**config.mk**
```make
export PLATFORM = asap7
export DESIGN_NAME = io_ctrl
export DESIGN_NICKNAME = d
export VERILOG_FILES = /design/src/rtl/io_ctrl_pkg.sv /design/src/rtl/io_debounce.sv /design/src/rtl/io_ctrl.sv
export SDC_FILE = /design/constraint.sdc
export NUM_CORES = 1
export LEC_CHECK = 0
export ABC_AREA = 1
export BUFFER_PORTS_ARGS = -buffer_cell BUFx2_ASAP7_75t_R
export CORE_MARGIN = 1
export CORE_UTILIZATION = 46
export CORNER = BC
export DETAILED_ROUTE_END_ITERATION = 8
export HOLD_SLACK_MARGIN = 3.0
export PLACE_DENSITY = 0.72
export SYNTH_ARGS = -nofsm -noshare
export SYNTH_HDL_FRONTEND = slang
export SYNTH_SLANG_ARGS = --single-unit
```
**constraint.sdc**
```tcl
# times in ps, capacitances in fF
create_clock -name clk -period 350 [get_ports clk]
set_input_delay 35 -clock clk [delete_from_list [all_inputs] [get_ports clk]]
set_output_delay 35 -clock clk [all_outputs]
set_load 0.5 [all_outputs]
```
**src/rtl/io_ctrl_pkg.sv**
```systemverilog
// Shared definitions for the memory-mapped I/O block: register addresses,
// status-flag layout and the flag update rule used by KCTRL and TCTL.
package io_ctrl_pkg;

  localparam logic [15:0] ADDR_TCNT  = 16'hFFE0;
  localparam logic [15:0] ADDR_TLIM  = 16'hFFE2;
  localparam logic [15:0] ADDR_TCTL  = 16'hFFE4;
  localparam logic [15:0] ADDR_KDATA = 16'hFFF0;
  localparam logic [15:0] ADDR_SDATA = 16'hFFF2;
  localparam logic [15:0] ADDR_KCTRL = 16'hFFF4;
  localparam logic [15:0] ADDR_HEX   = 16'hFFF8;
  localparam logic [15:0] ADDR_LEDR  = 16'hFFFA;
  localparam logic [15:0] ADDR_LEDG  = 16'hFFFC;

  localparam logic [10:0] IO_WINDOW     = 11'h7FF;
  localparam logic [15:0] UNMAPPED_DATA = 16'hDEAD;

  localparam int RDY_BIT = 0;
  localparam int OVR_BIT = 2;

  typedef struct packed {
    logic ovr;
    logic rdy;
  } flags_t;

  // Write-zero-to-clear first, then a same-cycle event sets RDY and flags
  // overrun if RDY was already set before this cycle.
  function automatic flags_t update_flags(input flags_t cur, input logic wr,
                                          input logic keep_rdy, input logic keep_ovr,
                                          input logic ev);
    flags_t nxt;
    nxt = cur;
    if (wr) begin
      nxt.rdy = cur.rdy & keep_rdy;
      nxt.ovr = cur.ovr & keep_ovr;
    end
    if (ev) begin
      nxt.ovr = nxt.ovr | cur.rdy;
      nxt.rdy = 1'b1;
    end
    return nxt;
  endfunction

  function automatic logic [15:0] flags_word(input flags_t f);
    flags_word = '0;
    flags_word[RDY_BIT] = f.rdy;
    flags_word[OVR_BIT] = f.ovr;
  endfunction

endpackage

```
**src/rtl/io_debounce.sv**
```systemverilog
// Two-flop synchronizer followed by a tick-based debouncer; a new value is
// accepted only after it has differed from the stable value for DEB_MS ticks.
module io_debounce #(
  parameter int W      = 4,
  parameter int DEB_MS = 10
) (
  input  logic         clk,
  input  logic         reset,
  input  logic         tick,
  input  logic [W-1:0] raw,
  output logic [W-1:0] stable,
  output logic         change
);

  localparam int CW = $clog2(DEB_MS + 1);

  logic [W-1:0]  meta;
  logic [W-1:0]  synced;
  logic [CW-1:0] count;

  // Acceptance happens on the tick that completes the DEB_MS-th count, so the
  // change pulse lines up with the edge that loads the new stable value.
  assign change = tick && (synced != stable) && (count == CW'(DEB_MS - 1));

  always_ff @(posedge clk) begin
    if (reset) begin
      meta   <= '0;
      synced <= '0;
      stable <= '0;
      count  <= '0;
    end else begin
      meta   <= raw;
      synced <= meta;
      if (synced == stable) begin
        count <= '0;
      end else if (change) begin
        stable <= synced;
        count  <= '0;
      end else if (tick) begin
        count <= count + 1'b1;
      end
    end
  end

endmodule

```
**src/rtl/io_ctrl.sv**
```systemverilog
// M-stage memory-mapped I/O controller: display/LED registers, debounced
// KEY/SW inputs with change flags, and a millisecond interval timer.
module io_ctrl
  import io_ctrl_pkg::*;
#(
  parameter int DBITS   = 16,
  parameter int CLK_KHZ = 50000,
  parameter int DEB_MS  = 10
) (
  input  logic             clk,
  input  logic             reset,
  input  logic [DBITS-1:0] addr,
  input  logic [DBITS-1:0] din,
  input  logic             we,
  output logic             sel,
  output logic [DBITS-1:0] dout,
  input  logic [3:0]       key,
  input  logic [9:0]       sw,
  output logic [15:0]      hex,
  output logic [9:0]       ledr,
  output logic [7:0]       ledg
);

  localparam int PW = (CLK_KHZ > 1) ? $clog2(CLK_KHZ) : 1;

  logic [PW-1:0] presc;
  logic          tick;
  logic          wr, wr_tcnt, wr_tlim, wr_tctl, wr_kctrl;
  logic [15:0]   tcnt, tlim;
  logic          timer_wrap;
  flags_t        kflags, tflags;
  logic [3:0]    key_stable;
  logic          key_change;
  logic [9:0]    sw_stable;

  assign sel      = (addr[15:5] == IO_WINDOW);
  assign wr       = we && sel;
  assign wr_tcnt  = wr && (addr == ADDR_TCNT);
  assign wr_tlim  = wr && (addr == ADDR_TLIM);
  assign wr_tctl  = wr && (addr == ADDR_TCTL);
  assign wr_kctrl = wr && (addr == ADDR_KCTRL);

  assign tick = (presc == PW'(CLK_KHZ - 1));

  // A TCNT write restarts the millisecond phase so the new count gets a full tick.
  always_ff @(posedge clk) begin
    if (reset || wr_tcnt || tick) begin
      presc <= '0;
    end else begin
      presc <= presc + 1'b1;
    end
  end

  io_debounce #(.W(4), .DEB_MS(DEB_MS)) u_key_deb (
    .clk    (clk),
    .reset  (reset),
    .tick   (tick),
    .raw    (~key),
    .stable (key_stable),
    .change (key_change)
  );

  io_debounce #(.W(10), .DEB_MS(DEB_MS)) u_sw_deb (
    .clk    (clk),
    .reset  (reset),
    .tick   (tick),
    .raw    (sw),
    .stable (sw_stable),
    .change ()
  );

  assign timer_wrap = tick && !wr_tcnt && (tlim != 16'd0) && (tcnt >= tlim - 16'd1);

  always_ff @(posedge clk) begin
    if (reset) begin
      hex    <= '0;
      ledr   <= '0;
      ledg   <= '0;
      tcnt   <= '0;
      tlim   <= '0;
      kflags <= '0;
      tflags <= '0;
    end else begin
      if (wr && (addr == ADDR_HEX))  hex  <= din[15:0];
      if (wr && (addr == ADDR_LEDR)) ledr <= din[9:0];
      if (wr && (addr == ADDR_LEDG)) ledg <= din[7:0];
      if (wr_tlim)                   tlim <= din[15:0];
      if (wr_tcnt) begin
        tcnt <= din[15:0];
      end else if (tick) begin
        tcnt <= timer_wrap ? 16'd0 : tcnt + 16'd1;
      end
      kflags <= update_flags(kflags, wr_kctrl, din[RDY_BIT], din[OVR_BIT], key_change);
      tflags <= update_flags(tflags, wr_tctl, din[RDY_BIT], din[OVR_BIT], timer_wrap);
    end
  end

  // Combinational read path feeding the M-stage load mux.
  always_comb begin
    dout = '0;
    if (sel) begin
      case (addr)
        ADDR_KDATA: dout = {12'd0, key_stable};
        ADDR_SDATA: dout = {6'd0, sw_stable};
        ADDR_KCTRL: dout = flags_word(kflags);
        ADDR_HEX:   dout = hex;
        ADDR_LEDR:  dout = {6'd0, ledr};
        ADDR_LEDG:  dout = {8'd0, ledg};
        ADDR_TCNT:  dout = tcnt;
        ADDR_TLIM:  dout = tlim;
        ADDR_TCTL:  dout = flags_word(tflags);
        default:    dout = UNMAPPED_DATA;
      endcase
    end
  end

endmodule
```
==> out/qor.yml, run 1 <==
worst_setup_path:
  cp_slowest_cell: "DFFHQNx1"
  cp_top_family: "simple AND/OR/NAND/NOR gates"
  crit_buf_inv: 2
  r2r-end: "tcnt[6]$_SDFFE_PP0P_"
  r2r_start: "tlim[0]$_SDFFE_PP0P_"
  path_cells: "NAND2x2 -> NOR2x2 -> NAND2x2 -> NOR3x2 -> XOR2x2 -> XOR2x2 -> NOR2x2 -> NAND2x2 -> INVx2 -> AOI21x1 -> BUFx3 -> OAI21x1 -> AOI21x1"
  crit_type: "flip-flop to flip-flop"
  reg2reg_depth: 13
  path_common_cell: "NAND2x2"
  r2r_setup_slack_ps: 18
  crit_path_start_kind: "flip-flop"
  worst_setup_path_end_kind: "flip-flop"
  path_max_fanout: 16
  crit_arrival_ps: 378
  required_ps: 396
  critPathMaxStageDelay_ps: 55
power_and_ir_drop:
  p_sw_share_pct: 23.9
  power_density_nw_per_um2: 10400
  p_total_mw: 1.44
  p_switching_uw: 343
  seq_power_share_pct: 41.4
  p_int_mw: 1.09
  clockPowerShare_pct: 53.8
  combPwrFrac_pct: 4.8
  peakVddDrop_mv: 5.52
  leakage_nw: 92.1
final_layout:
  area_growth_pct: 17.2
  diodes: 0
  final_layout_size_suffix_gt1_share_pct: 34.9
  nets: 1158
placed_design:
  globalplace.congestion: 0.598
  port_buffers: 99
  hpwl_mm: 1.89
hold_path:
  min_from: "sw[7]"
  holdCritPathClass: "input port to flip-flop"
  hold_path_depth: 4
  hold_end: "u_sw_deb.meta[7]$_SDFF_PP0_"
timing:
  slew_headroom_pct: 49.2
  period_minus_slack_ps: 332
  timing.final.crit_share_pct: 94.9
  fin_tns_setup_ps: 0
  rsz0062_at_grt: "no"
  finClkSkew_ps: 8.33
  final_hold_viol_count: 0
  slew_violations: 0
  setup_viol_count_final: 0
  fmax_mhz: 3010
  worstMarginPinSlew_ps: 163
yosys:
  async_flop_share_pct: 0
  ys_warn_count: 1
  synth_top_area_share_pct: 33.8
  synth_top_area_cell: "DFFHQNx1"
  synth_area_per_cell_um2: 0.122
  yosysUniqueCellTypes: 41
  synth_seq_cells: 136
  synth_flop_cell: "DFFHQNx1"
  ys_seq_area_share_pct: 33.8
  synth_area_leaders: "DFFHQNx1 34%, NAND2x1 7.3%, OA21x2 7.0%"
  synth_area_um2: 117
  synth_nets: 1009
  syn-instance-count: 960
global_route:
  grt_pass1_wl_mm: 3.97
  gr-total-overflow: 0
  grt_start_max_net_pins: 61
  first_global_vias: 8047
  grt_usage_pct: 9.50
route:
  routed_wl_mm: 2.53
  drt_iter0_drc: 194
  first_pass_iters: 4
  wl_per_cell_um: 2.04
  via_count: 8658
  antenna_left: 0
  drc: 0
  routed_via_density: 6.99
floorplan:
  rows: 58
  ios: 100
  fp.dieArea_um2: 323
  die-width_um: 18.0
  core_area_um2: 249
  start_util_pct: 47.0
  die_y_um: 18.0
status:
  status: "finished clean"
cts:
  cts_root_buffer: "BUFx4"
  insertion_delay_ps: 66
  clkSlewWorstSetupHoldPaths_ps: 13
  cts_tree: "built"
  cts_buffers: 17
  clock_sinks: 136
  htreeDepth: 4
  clockBufferDepth: 2
  postCtsSetupRepairBufs: 0
flow_run:
  cap_viol_max_count: 0
## repair_timing
item	4_1_cts	5_1_grt
hold buffers	53	6
endpoints found under the hold margin	74	6
gates resized for setup	0	0
## cells by family after synthesis
family,Yosys count,synth area share [%]
and+or+nand+nor,320,26.6
AOI/OAI and AO/OA,278,27.0
buffers and inverters,200,9.06
DFF,136,33.8
xor gates and xnor gates,25,3.42
adders and majority gates,1,0.112
## state kept, by name, summed over array words and instances (netlist names), 4 cells and up
name and cells:
hex 16, ledg 8, ledr 10, presc 16
tcnt 16, tlim 16, u_key_deb.count 4, u_key_deb.meta 4
u_key_deb.stable 4, u_key_deb.synced 4, u_sw_deb.count 4, u_sw_deb.meta 10
u_sw_deb.stable 10, u_sw_deb.synced 10
## per-stage QoR
stage | setup slack (ps) | hold slack, ps | cell area [um^2] | util (%) | std cells
after global placement | 27.2 | 33.0 | 126 | 50.3 | 1147
after floorplan | 38.9 | 31.4 | 117 | - | 960
after global routing | 7.49 | 3.48 | 137 | 55.1 | 1238
final | 17.7 | 4.86 | 137 | 55.1 | 1238
after detailed placement | 22.2 | 33.0 | 126 | 50.3 | 1147
after CTS | 20.8 | 3.45 | 137 | 54.9 | 1232
## layout by cell type, fill, tap and decap left out, types with 24 or more instances in the layout
cell type and instances:
INVx1 154, AO21x1 31, OA211x2 24, AOI21x1 56, AND2x2 36, OA21x2 80
NAND2x1 98, AND3x1 48, DFFHQNx1 136, BUFx2 158, XOR2x2 24, NOR2x1 75
OAI21x1 43
## tightest hold or removal path, cell delays in order
cell,delay [ps]
BUFx2,10
BUFx2,12
BUFx2,12
AND2x2,13
## cell usage after synthesis, drive strengths merged, types with 24 or more instances
cell type	number
AND2	36
AND3	48
AO21	31
AOI21	56
BUF	44
DFFHQN	136
INV	156
NAND2	103
NOR2	81
OA21	80
OA211	24
OAI21	43
XOR2	24
## worst max path at each step
stage,from,end,cells past startpoint
global placement,addr[10],hex[14]$_SDFFE_PP0P_,12
detailed placement,addr[14],hex[15]$_SDFFE_PP0P_,12
CTS,tlim[0]$_SDFFE_PP0P_,tcnt[6]$_SDFFE_PP0P_,13
global route,tlim[0]$_SDFFE_PP0P_,tcnt[11]$_SDFFE_PP0P_,13
finish,tlim[0]$_SDFFE_PP0P_,tcnt[6]$_SDFFE_PP0P_,13
floorplan,tlim[1]$_SDFFE_PP0P_,tcnt[13]$_SDFFE_PP0P_,13
## power by group through the flow
| stage | combinational, mW | sequential (mW) | clock (mW) |
|---|---|---|---|
| 3_3_place_gp | 0.0540 | 0.614 | 0 |
| 4_1_cts | 0.0673 | 0.595 | 0.775 |
| 5_1_grt | 0.0719 | 0.595 | 0.793 |
| 6_report | 0.0690 | 0.595 | 0.772 |
| 2_1_floorplan | 0.0330 | 0.614 | 0 |
| 3_5_place_dp | 0.0543 | 0.614 | 0 |
## final cells by class
class                           instances  area [um^2]
Inverter                              156         6.85
Timing Repair Buffer                  174         13.0
Clock buffer                           22         5.35
Multi-Input combinational cell        624         67.0
Sequential cell                       136         39.7
Tap cell                              116         3.38
Fill cell                            1242          112
Clock inverter                         10         2.26
## metal layers
metal / wire [um] / part of all wire (%) / GRT usage, %
M2: 970 / 38 / 21.4
M3: 1300 / 51 / 20.1
M4: 206 / 8.1 / 2.39
M5: 57 / 2.3 / 2.09
M6: 0 / 0 / 0
M7: 0 / 0 / 0
Power figures use the tool's default switching activity.
==> inputs of run 2 (changes only) <==
--- a/config.mk
+++ b/config.mk
@@ -11,7 +11,9 @@
 export CORE_UTILIZATION = 46
 export CORNER = BC
+export CTS_CLUSTER_DIAMETER = 50
 export DETAILED_ROUTE_END_ITERATION = 8
 export HOLD_SLACK_MARGIN = 3.0
 export PLACE_DENSITY = 0.72
+export REMOVE_ABC_BUFFERS = 1
 export SYNTH_ARGS = -nofsm -noshare
 export SYNTH_HDL_FRONTEND = slang
==> constraint.sdc (replaced) <==
# times in ps, capacitances in fF
create_clock -name clk -period 350 [get_ports clk]
set_input_delay 70 -clock clk [delete_from_list [all_inputs] [get_ports clk]]
set_output_delay 70 -clock clk [all_outputs]
set_load 0.5 [all_outputs]
==> run 2 against run 1 <==
  * Die area stayed put
  * First-iteration DRC count is 23% lower
  * Non-clock buffer count is 41 lower
  * Power is 7.0% lower
  * Count of clock-buffer cells in the layout is 1 higher
  * Critical path type is now input port to output port
  * Largest cell class unchanged
  * Largest power group unchanged
==> out/qor.yml, run 2 (synthesis results as in run 1) <==
power_and_ir_drop:
  p_sw_share_pct: 22.8  # was 23.9%
  seq_power_share_pct: 44.6  # was 41.4%
  peakVddDrop_mv: 4.41  # was 5.52 mV
  p_total_mw: 1.34  # was 1.44 mW
  leakage_nw: 91.5  # was 92.1 nW
  combPwrFrac_pct: 4.1  # was 4.8%
  clockPowerShare_pct: 51.3  # was 53.8%
  power_density_nw_per_um2: 9990  # was 10400 nW/um^2
  p_switching_uw: 305  # was 343 uW
  p_int_mw: 1.03  # was 1.09 mW
final_layout:
  seqCellArea_um2: 39.7  # unchanged
  area_growth_pct: 14.1  # was 17.2%
  fin_cells: 1196  # was 1238
  final_cell_area_um2: 134  # was 137 um^2
  final_cell_mix: "152 x INVx1, 136 x DFFHQNx1, 99 x BUFx2"  # was 158 x BUFx2, 154 x INVx1, 136 x DFFHQNx1
  mostFrequentLayoutCell: "INVx1"  # was BUFx2
  diodes: 0  # unchanged
  n_fill_cell: 1267  # was 1242
  final_layout_size_suffix_gt1_share_pct: 32.7  # was 34.9%
  multi_input_area_um2: 67.0  # about the same
  nets: 1117  # was 1158
cts:
  postCtsSetupRepairBufs: 0  # unchanged
  clkSlewWorstSetupHoldPaths_ps: 13  # about the same
  cts_buffers: 17  # unchanged
  cts_tree: "built"  # unchanged
  clockBufferDepth: 2  # unchanged
  htreeDepth: 4  # unchanged
  cts_root_buffer: "BUFx4"  # unchanged
  clock_sinks: 136  # unchanged
  insertion_delay_ps: 67  # was 66 ps
  cts_resized: 0  # unchanged
  postCtsHoldBufs: 0  # was 53
route:
  drc: 0  # unchanged
  via_count: 8499  # was 8658
  routed_via_density: 7.11  # was 6.99
  first_pass_iters: 4  # unchanged
  antenna_left: 0  # unchanged
  wl_per_cell_um: 2.10  # was 2.04 um
  drt_iter0_drc: 150  # was 194
  routed_wl_mm: 2.52  # was 2.53 mm
timing:
  period_minus_slack_ps: 342  # was 332 ps
  rsz0062_at_grt: "no"  # unchanged
  timing.final.crit_share_pct: 97.7  # was 94.9%
  final_hold_viol_count: 0  # unchanged
  worstMarginPinSlew_ps: 179  # was 163 ps
  setup_viol_count_final: 0  # unchanged
  slew_violations: 0  # unchanged
  fin_tns_setup_ps: 0  # unchanged
  finClkSkew_ps: 10.4  # was 8.33 ps
  slew_headroom_pct: 44.1  # was 49.2%
  setup_ws_ps: 8.08  # was 17.7 ps
  fmax_mhz: 2920  # was 3010 MHz
global_route:
  grt_pass1_wl_mm: 3.91  # was 3.97 mm
  first_global_vias: 7742  # was 8047
  gr-total-overflow: 0  # unchanged
  grt_usage_pct: 9.43  # was 9.50%
  grt_start_max_net_pins: 47  # was 61
floorplan:
  die-width_um: 18.0  # unchanged
  rows: 58  # unchanged
  core_area_um2: 249  # unchanged
  die_y_um: 18.0  # unchanged
  fp.dieArea_um2: 323  # unchanged
  start_util_pct: 47.0  # unchanged
  ios: 100  # unchanged
worst_setup_path:
  crit_type: "input port to output port"  # was flip-flop to flip-flop
  crit_buf_inv: 4  # was 2
  cp_slowest_cell: "AND4x2"  # was DFFHQNx1
  required_ps: 280  # was 396 ps
  worstSetupPathDepth: 12  # was 13
  reg2reg_depth: 13  # unchanged
  path_max_fanout: 6  # was 16
  crit_arrival_ps: 272  # was 378 ps
  path_cells: "BUFx2 -> AND4x1 -> NAND2x1 -> NOR2x1 -> AND2x2 -> AND4x2 -> NAND2x1 -> INVx1 -> BUFx3 -> AOI221x1 -> AOI21x1 -> BUFx2"  # was NAND2x2 -> NOR2x2 -> NAND2x2 -> NOR3x2 -> XOR2x2 -> XOR2x2 -> NOR2x2 -> NAND2x2 -> INVx2 -> AOI21x1 -> BUFx3 -> OAI21x1 -> AOI21x1
  cp_top_family: "simple AND/OR/NAND/NOR gates"  # unchanged
  worst_setup_path_end_kind: "output port"  # was flip-flop
  crit_path_start_kind: "input port"  # was flip-flop
  critPathMaxStageDelay_ps: 29  # was 55 ps
placed_design:
  globalplace.congestion: 0.612  # was 0.598
  dp.cells: 1165  # was 1147
  port_buffers: 99  # unchanged
  pre_cts_slack_ps: 4.61  # was 22.2 ps
  placed_area_um2: 127  # was 126 um^2
  hpwl_mm: 1.97  # was 1.89 mm
hold_path:
  holdCritPathClass: "input port to flip-flop"  # unchanged
  hold_path_depth: 2  # was 4
flow_run:
  cap_viol_max_count: 0  # unchanged
status:
  status: "finished clean"  # unchanged
run 2: cell types whose count changed in the layout (fill, tap and decap cells not counted), sizes merged:
cell     before  now
CKINVDC       5    3
BUF         196  156
run 2: stage by stage:
step | hold slack [ps] | util (%)
final | 9.35 | 53.6
after CTS | 8.83 | 53.6
after floorplan | 32.4 | -
after global placement | 32.9 | 51.0
after detailed placement | 33.0 | 51.0
after global routing | 6.60 | 53.6
run 2: worst paths after layout:
path,start,to,slack (ps)
worst max-delay path,addr[14],dout[0],8
worst max register to register,tlim[6]$_SDFFE_PP0P_,tcnt[13]$_SDFFE_PP0P_,27
worst min register to register,u_sw_deb.meta[6]$_SDFF_PP0_,u_sw_deb.synced[6]$_SDFF_PP0_,31
worst min-delay path,key[1],u_key_deb.meta[1]$_SDFF_PP0_,9
run 2: worst register-to-register path, delay by kind of cell (launching register included):
| kind | cells | stage delay (ps) |
|---|---|---|
| AOI/OAI and AO/OA | 3 | 35 |
| xor gates and xnor gates | 2 | 64 |
| buffers and inverters | 2 | 35 |
| DFF | 1 | 49 |
| and+or+nand+nor | 6 | 119 |
run 2: cell type report:
cell class                 count  share of cell area, %
multi-input combinational    624                   50.1
sequential                   136                   29.6
timing repair buffer         133                   7.84
inverter                     156                   5.14
clock buffer                  23                   3.69
tap                          116                   2.53
clock inverter                 8                   1.08
run 2: power groups by stage:
stage          logic, mW  registers [mW]  clock network, mW
6_report          0.0552           0.596              0.685
5_1_grt           0.0575           0.595              0.711
4_1_cts           0.0555           0.596              0.689
3_5_place_dp      0.0553           0.614                  0
3_3_place_gp      0.0552           0.614                  0
2_1_floorplan     0.0252           0.614                  0
run 2: metal layers:
layer  track usage [%]  routed length, um  vias up
M7                   0                  1        -
M6                   0                  0        2
M5                2.57                 76        2
M4                3.19                245       73
M3                18.9               1240      473
M2                21.4                953     4558
M1                   -                  -     3391
==> inputs of run 3 (changes only) <==
SYNTH_HIERARCHICAL = 1   (was not set)
SYNTH_MINIMUM_KEEP_SIZE = 0   (was not set)
TNS_END_PERCENT = 50   (was not set)
==> run 3 against run 2 <==
  * Sequential power hardly changed
  * Count of clock-buffer cells in the layout fell by 3
  * Final cell count increased by 4.6%
  * Hold slack improved by 5.8 ps
  * Synthesized area is 5.8% higher
  * Global-route usage increased by 0.15 points
  * Wire length up 7.3%
  * Core utilization shrank 0.53 points
  * Design area rose by 5.2%
==> out/qor.yml, run 3 <==
worst_setup_path:
  required_ps: 280  # about the same
  worst_setup_path_end_kind: "output port"  # unchanged
  crit_type: "input port to output port"  # unchanged
  path_max_fanout: 12  # was 6
  crit_arrival_ps: 274  # was 272 ps
  r2r_setup_slack_ps: 21  # was 27 ps
  crit_path_start_kind: "input port"  # unchanged
  r2r_start: "tlim[0]$_SDFFE_PP0P_"  # was tlim[6]$_SDFFE_PP0P_
  reg2reg_depth: 14  # was 13
  r2r-end: "tcnt[15]$_SDFFE_PP0P_"  # was tcnt[13]$_SDFFE_PP0P_
  setup.worst_path.start: "addr[12]"  # was addr[14]
power_and_ir_drop:
  p_sw_share_pct: 26.1  # was 22.8%
  combPwrFrac_pct: 5.0  # was 4.1%
  peakVddDrop_mv: 4.48  # was 4.41 mV
  clockPowerShare_pct: 50.9  # was 51.3%
  p_switching_uw: 352  # was 305 uW
  p_int_uw: 997  # was 1.03 mW
  power_density_nw_per_um2: 9590  # was 9990 nW/um^2
  leakage_nw: 94.8  # was 91.5 nW
  seq_power_share_pct: 44.1  # was 44.6%
  p_total_mw: 1.35  # was 1.34 mW
yosys:
  synth_seq_cells: 136  # unchanged
  synth_common_cells: "173 x INVx1, 136 x DFFHQNx1, 92 x NAND2x1, 88 x NOR2x1, 63 x AOI21x1"  # was 154 x INVx1, 136 x DFFHQNx1, 98 x NAND2x1, 80 x OA21x2, 75 x NOR2x1
  syn-instance-count: 1016  # was 960
  synth_top_area_cell: "DFFHQNx1"  # unchanged
  synth_area_per_cell_um2: 0.122  # about the same
  synth.most_common_cell: "INVx1"  # unchanged
  ys_seq_area_share_pct: 32.0  # was 33.8%
  synth_flop_cell: "DFFHQNx1"  # unchanged
  synth_area_leaders: "DFFHQNx1 32%, NAND2x1 6.5%, NOR2x1 6.2%"  # was DFFHQNx1 34%, NAND2x1 7.3%, OA21x2 7.0%
  async_flop_share_pct: 0  # unchanged
  synth_area_um2: 124  # was 117 um^2
  ys_warn_count: 34  # was 1
  synth_top_area_share_pct: 32.0  # was 33.8%
  yosysUniqueCellTypes: 37  # was 41
cts:
  cts_resized: 0  # unchanged
  htreeDepth: 4  # unchanged
  postCtsSetupRepairBufs: 0  # unchanged
  cts_buffers: 17  # unchanged
  postCtsHoldBufs: 0  # unchanged
  insertion_delay_ps: 64  # was 67 ps
  cts_root_buffer: "BUFx4"  # unchanged
  clkSlewWorstSetupHoldPaths_ps: 15  # was 13 ps
  cts_tree: "built"  # unchanged
  clockBufferDepth: 2  # unchanged
  clock_sinks: 136  # unchanged
placed_design:
  hpwl_mm: 2.03  # was 1.97 mm
  port_buffers: 99  # unchanged
  dp.cells: 1219  # was 1165
  pre_cts_slack_ps: 11.2  # was 4.61 ps
  placed_area_um2: 134  # was 127 um^2
  globalplace.congestion: 0.603  # was 0.612
route:
  drc: 0  # unchanged
  routed_via_density: 7.24  # was 7.11
  routed.top_layer: "M5"  # was M7
  wl_m2_mm: 1.07  # was 953 um
  drt_iter0_drc: 159  # was 150
  routed_wl_mm: 2.70  # was 2.52 mm
  m3_length_mm: 1.32  # was 1.24 mm
  antenna_left: 0  # unchanged
  via_count: 9056  # was 8499
  wl_per_cell_um: 2.16  # was 2.10 um
  wl_m4_um: 243  # was 245 um
  first_pass_iters: 5  # was 4
global_route:
  grt_start_max_net_pins: 57  # was 47
  gr-total-overflow: 0  # unchanged
  first_global_vias: 8338  # was 7742
  grt_pass1_wl_mm: 4.20  # was 3.91 mm
  grt_usage_pct: 9.58  # was 9.43%
floorplan:
  core_area_um2: 265  # was 249 um^2
  die_y_um: 18.4  # was 18.0 um
  start_util_pct: 46.8  # was 47.0%
  fp.dieArea_um2: 340  # was 323 um^2
  rows: 60  # was 58
  die-width_um: 18.4  # was 18.0 um
  ios: 100  # unchanged
timing:
  rsz0062_at_grt: "no"  # unchanged
  finClkSkew_ps: 4.72  # was 10.4 ps
  slew_headroom_pct: 56.3  # was 44.1%
  worstMarginPinSlew_ps: 140  # was 179 ps
  setup_viol_count_final: 0  # unchanged
  timing.final.crit_share_pct: 98.2  # was 97.7%
  final_hold_viol_count: 0  # unchanged
  slew_violations: 0  # unchanged
  fin_tns_setup_ps: 0  # unchanged
  fmax_mhz: 2910  # was 2920 MHz
  period_minus_slack_ps: 344  # was 342 ps
  setup_ws_ps: 6.42  # was 8.08 ps
  hold_ws_ps: 15.1  # was 9.35 ps
final_layout:
  fin_cells: 1251  # was 1196
  mostFrequentLayoutCell: "INVx1"  # unchanged
  final_util_pct: 53.1  # was 53.6%
  final_cell_mix: "173 x INVx1, 136 x DFFHQNx1, 100 x BUFx2"  # was 152 x INVx1, 136 x DFFHQNx1, 99 x BUFx2
  n_fill_cell: 1350  # was 1267
  diodes: 0  # unchanged
  final_layout_size_suffix_gt1_share_pct: 30.4  # was 32.7%
  final_cell_area_um2: 141  # was 134 um^2
  area_growth_pct: 13.4  # was 14.1%
  nets: 1167  # was 1117
flow_run:
  cap_viol_max_count: 0  # unchanged
hold_path:
  min_from: "sw[4]"  # was key[1]
  hold_end: "u_sw_deb/meta[4]$_SDFF_PP0_"  # was u_key_deb.meta[1]$_SDFF_PP0_
  hold_path_depth: 3  # was 2
  holdCritPathClass: "input port to flip-flop"  # unchanged
status:
  status: "finished clean"  # unchanged
[run 3: changes by cell type in the layout (fill, tap and decap cells not counted), sizes merged, moves of 7 or more]
cell | previous run | this run
OA21 | 80 | 46
AOI221 | 2 | 9
OA211 | 24 | 35
NAND2 | 103 | 114
BUF | 156 | 144
AOI211 | 8 | 0
AO21 | 31 | 43
INV | 161 | 182
NOR2 | 81 | 97
AOI21 | 56 | 63
XNOR2 | 1 | 12
AOI22 | 7 | 16
[run 3: layout make-up]
class | instances | area (um^2) | area share (%)
clock inverter | 12 | 2.68 | 1.91
inverter | 176 | 7.74 | 5.50
sequential | 136 | 39.7 | 28.2
tap | 120 | 3.50 | 2.49
clock buffer | 20 | 4.32 | 3.07
multi-input combinational | 663 | 73.3 | 52.1
timing repair buffer | 124 | 9.58 | 6.81
[run 3: worst max-delay path, stage by stage]
cell,delay [ps]
BUFx2,13
AND4x1,22
AND3x1,27
BUFx6f,20
BUFx3,21
AND2x2,21
AO32x1,19
AO21x1,15
NOR3x1,12
AOI21x1,13
BUFx2,15
[run 3: worst max-delay path by stage]
stage	to	slack, ps	depth (start not counted)
2_1_floorplan	tcnt[3]$_SDFFE_PP0P_	-55	10
6_report	dout[0]	6	11
5_1_grt	dout[0]	2	11
4_1_cts	dout[0]	10	11
3_3_place_gp	dout[0]	12	11
3_5_place_dp	dout[0]	11	11
[run 3: power by group through the flow]
stage / Combinational [mW] / Sequential [mW] / Clock [mW]
2_1_floorplan: 0.0341 / 0.614 / 0
3_3_place_gp: 0.0673 / 0.614 / 0
3_5_place_dp: 0.0676 / 0.614 / 0
4_1_cts: 0.0678 / 0.596 / 0.689
5_1_grt: 0.0708 / 0.595 / 0.706
6_report: 0.0679 / 0.595 / 0.686
[run 3: cell families after synthesis]
kind of cell,Yosys count,share of synthesized area [%]
AND/OR/NAND/NOR,347,28.2
AO/OA/AOI/OAI,279,26.0
buffers and inverters,217,9.02
adder cells (fa/ha/maj),2,0.211
XOR/XNOR,35,4.57
flip-flops,136,32.0
[run 3: layer usage]
| layer | up-vias | global-route usage (%) |
|---|---|---|
| M7 | - | 0 |
| M6 | 0 | 0 |
| M5 | 0 | 1.93 |
| M4 | 70 | 2.87 |
| M3 | 530 | 19.6 |
| M2 | 4901 | 22.2 |
| M1 | 3555 | - |
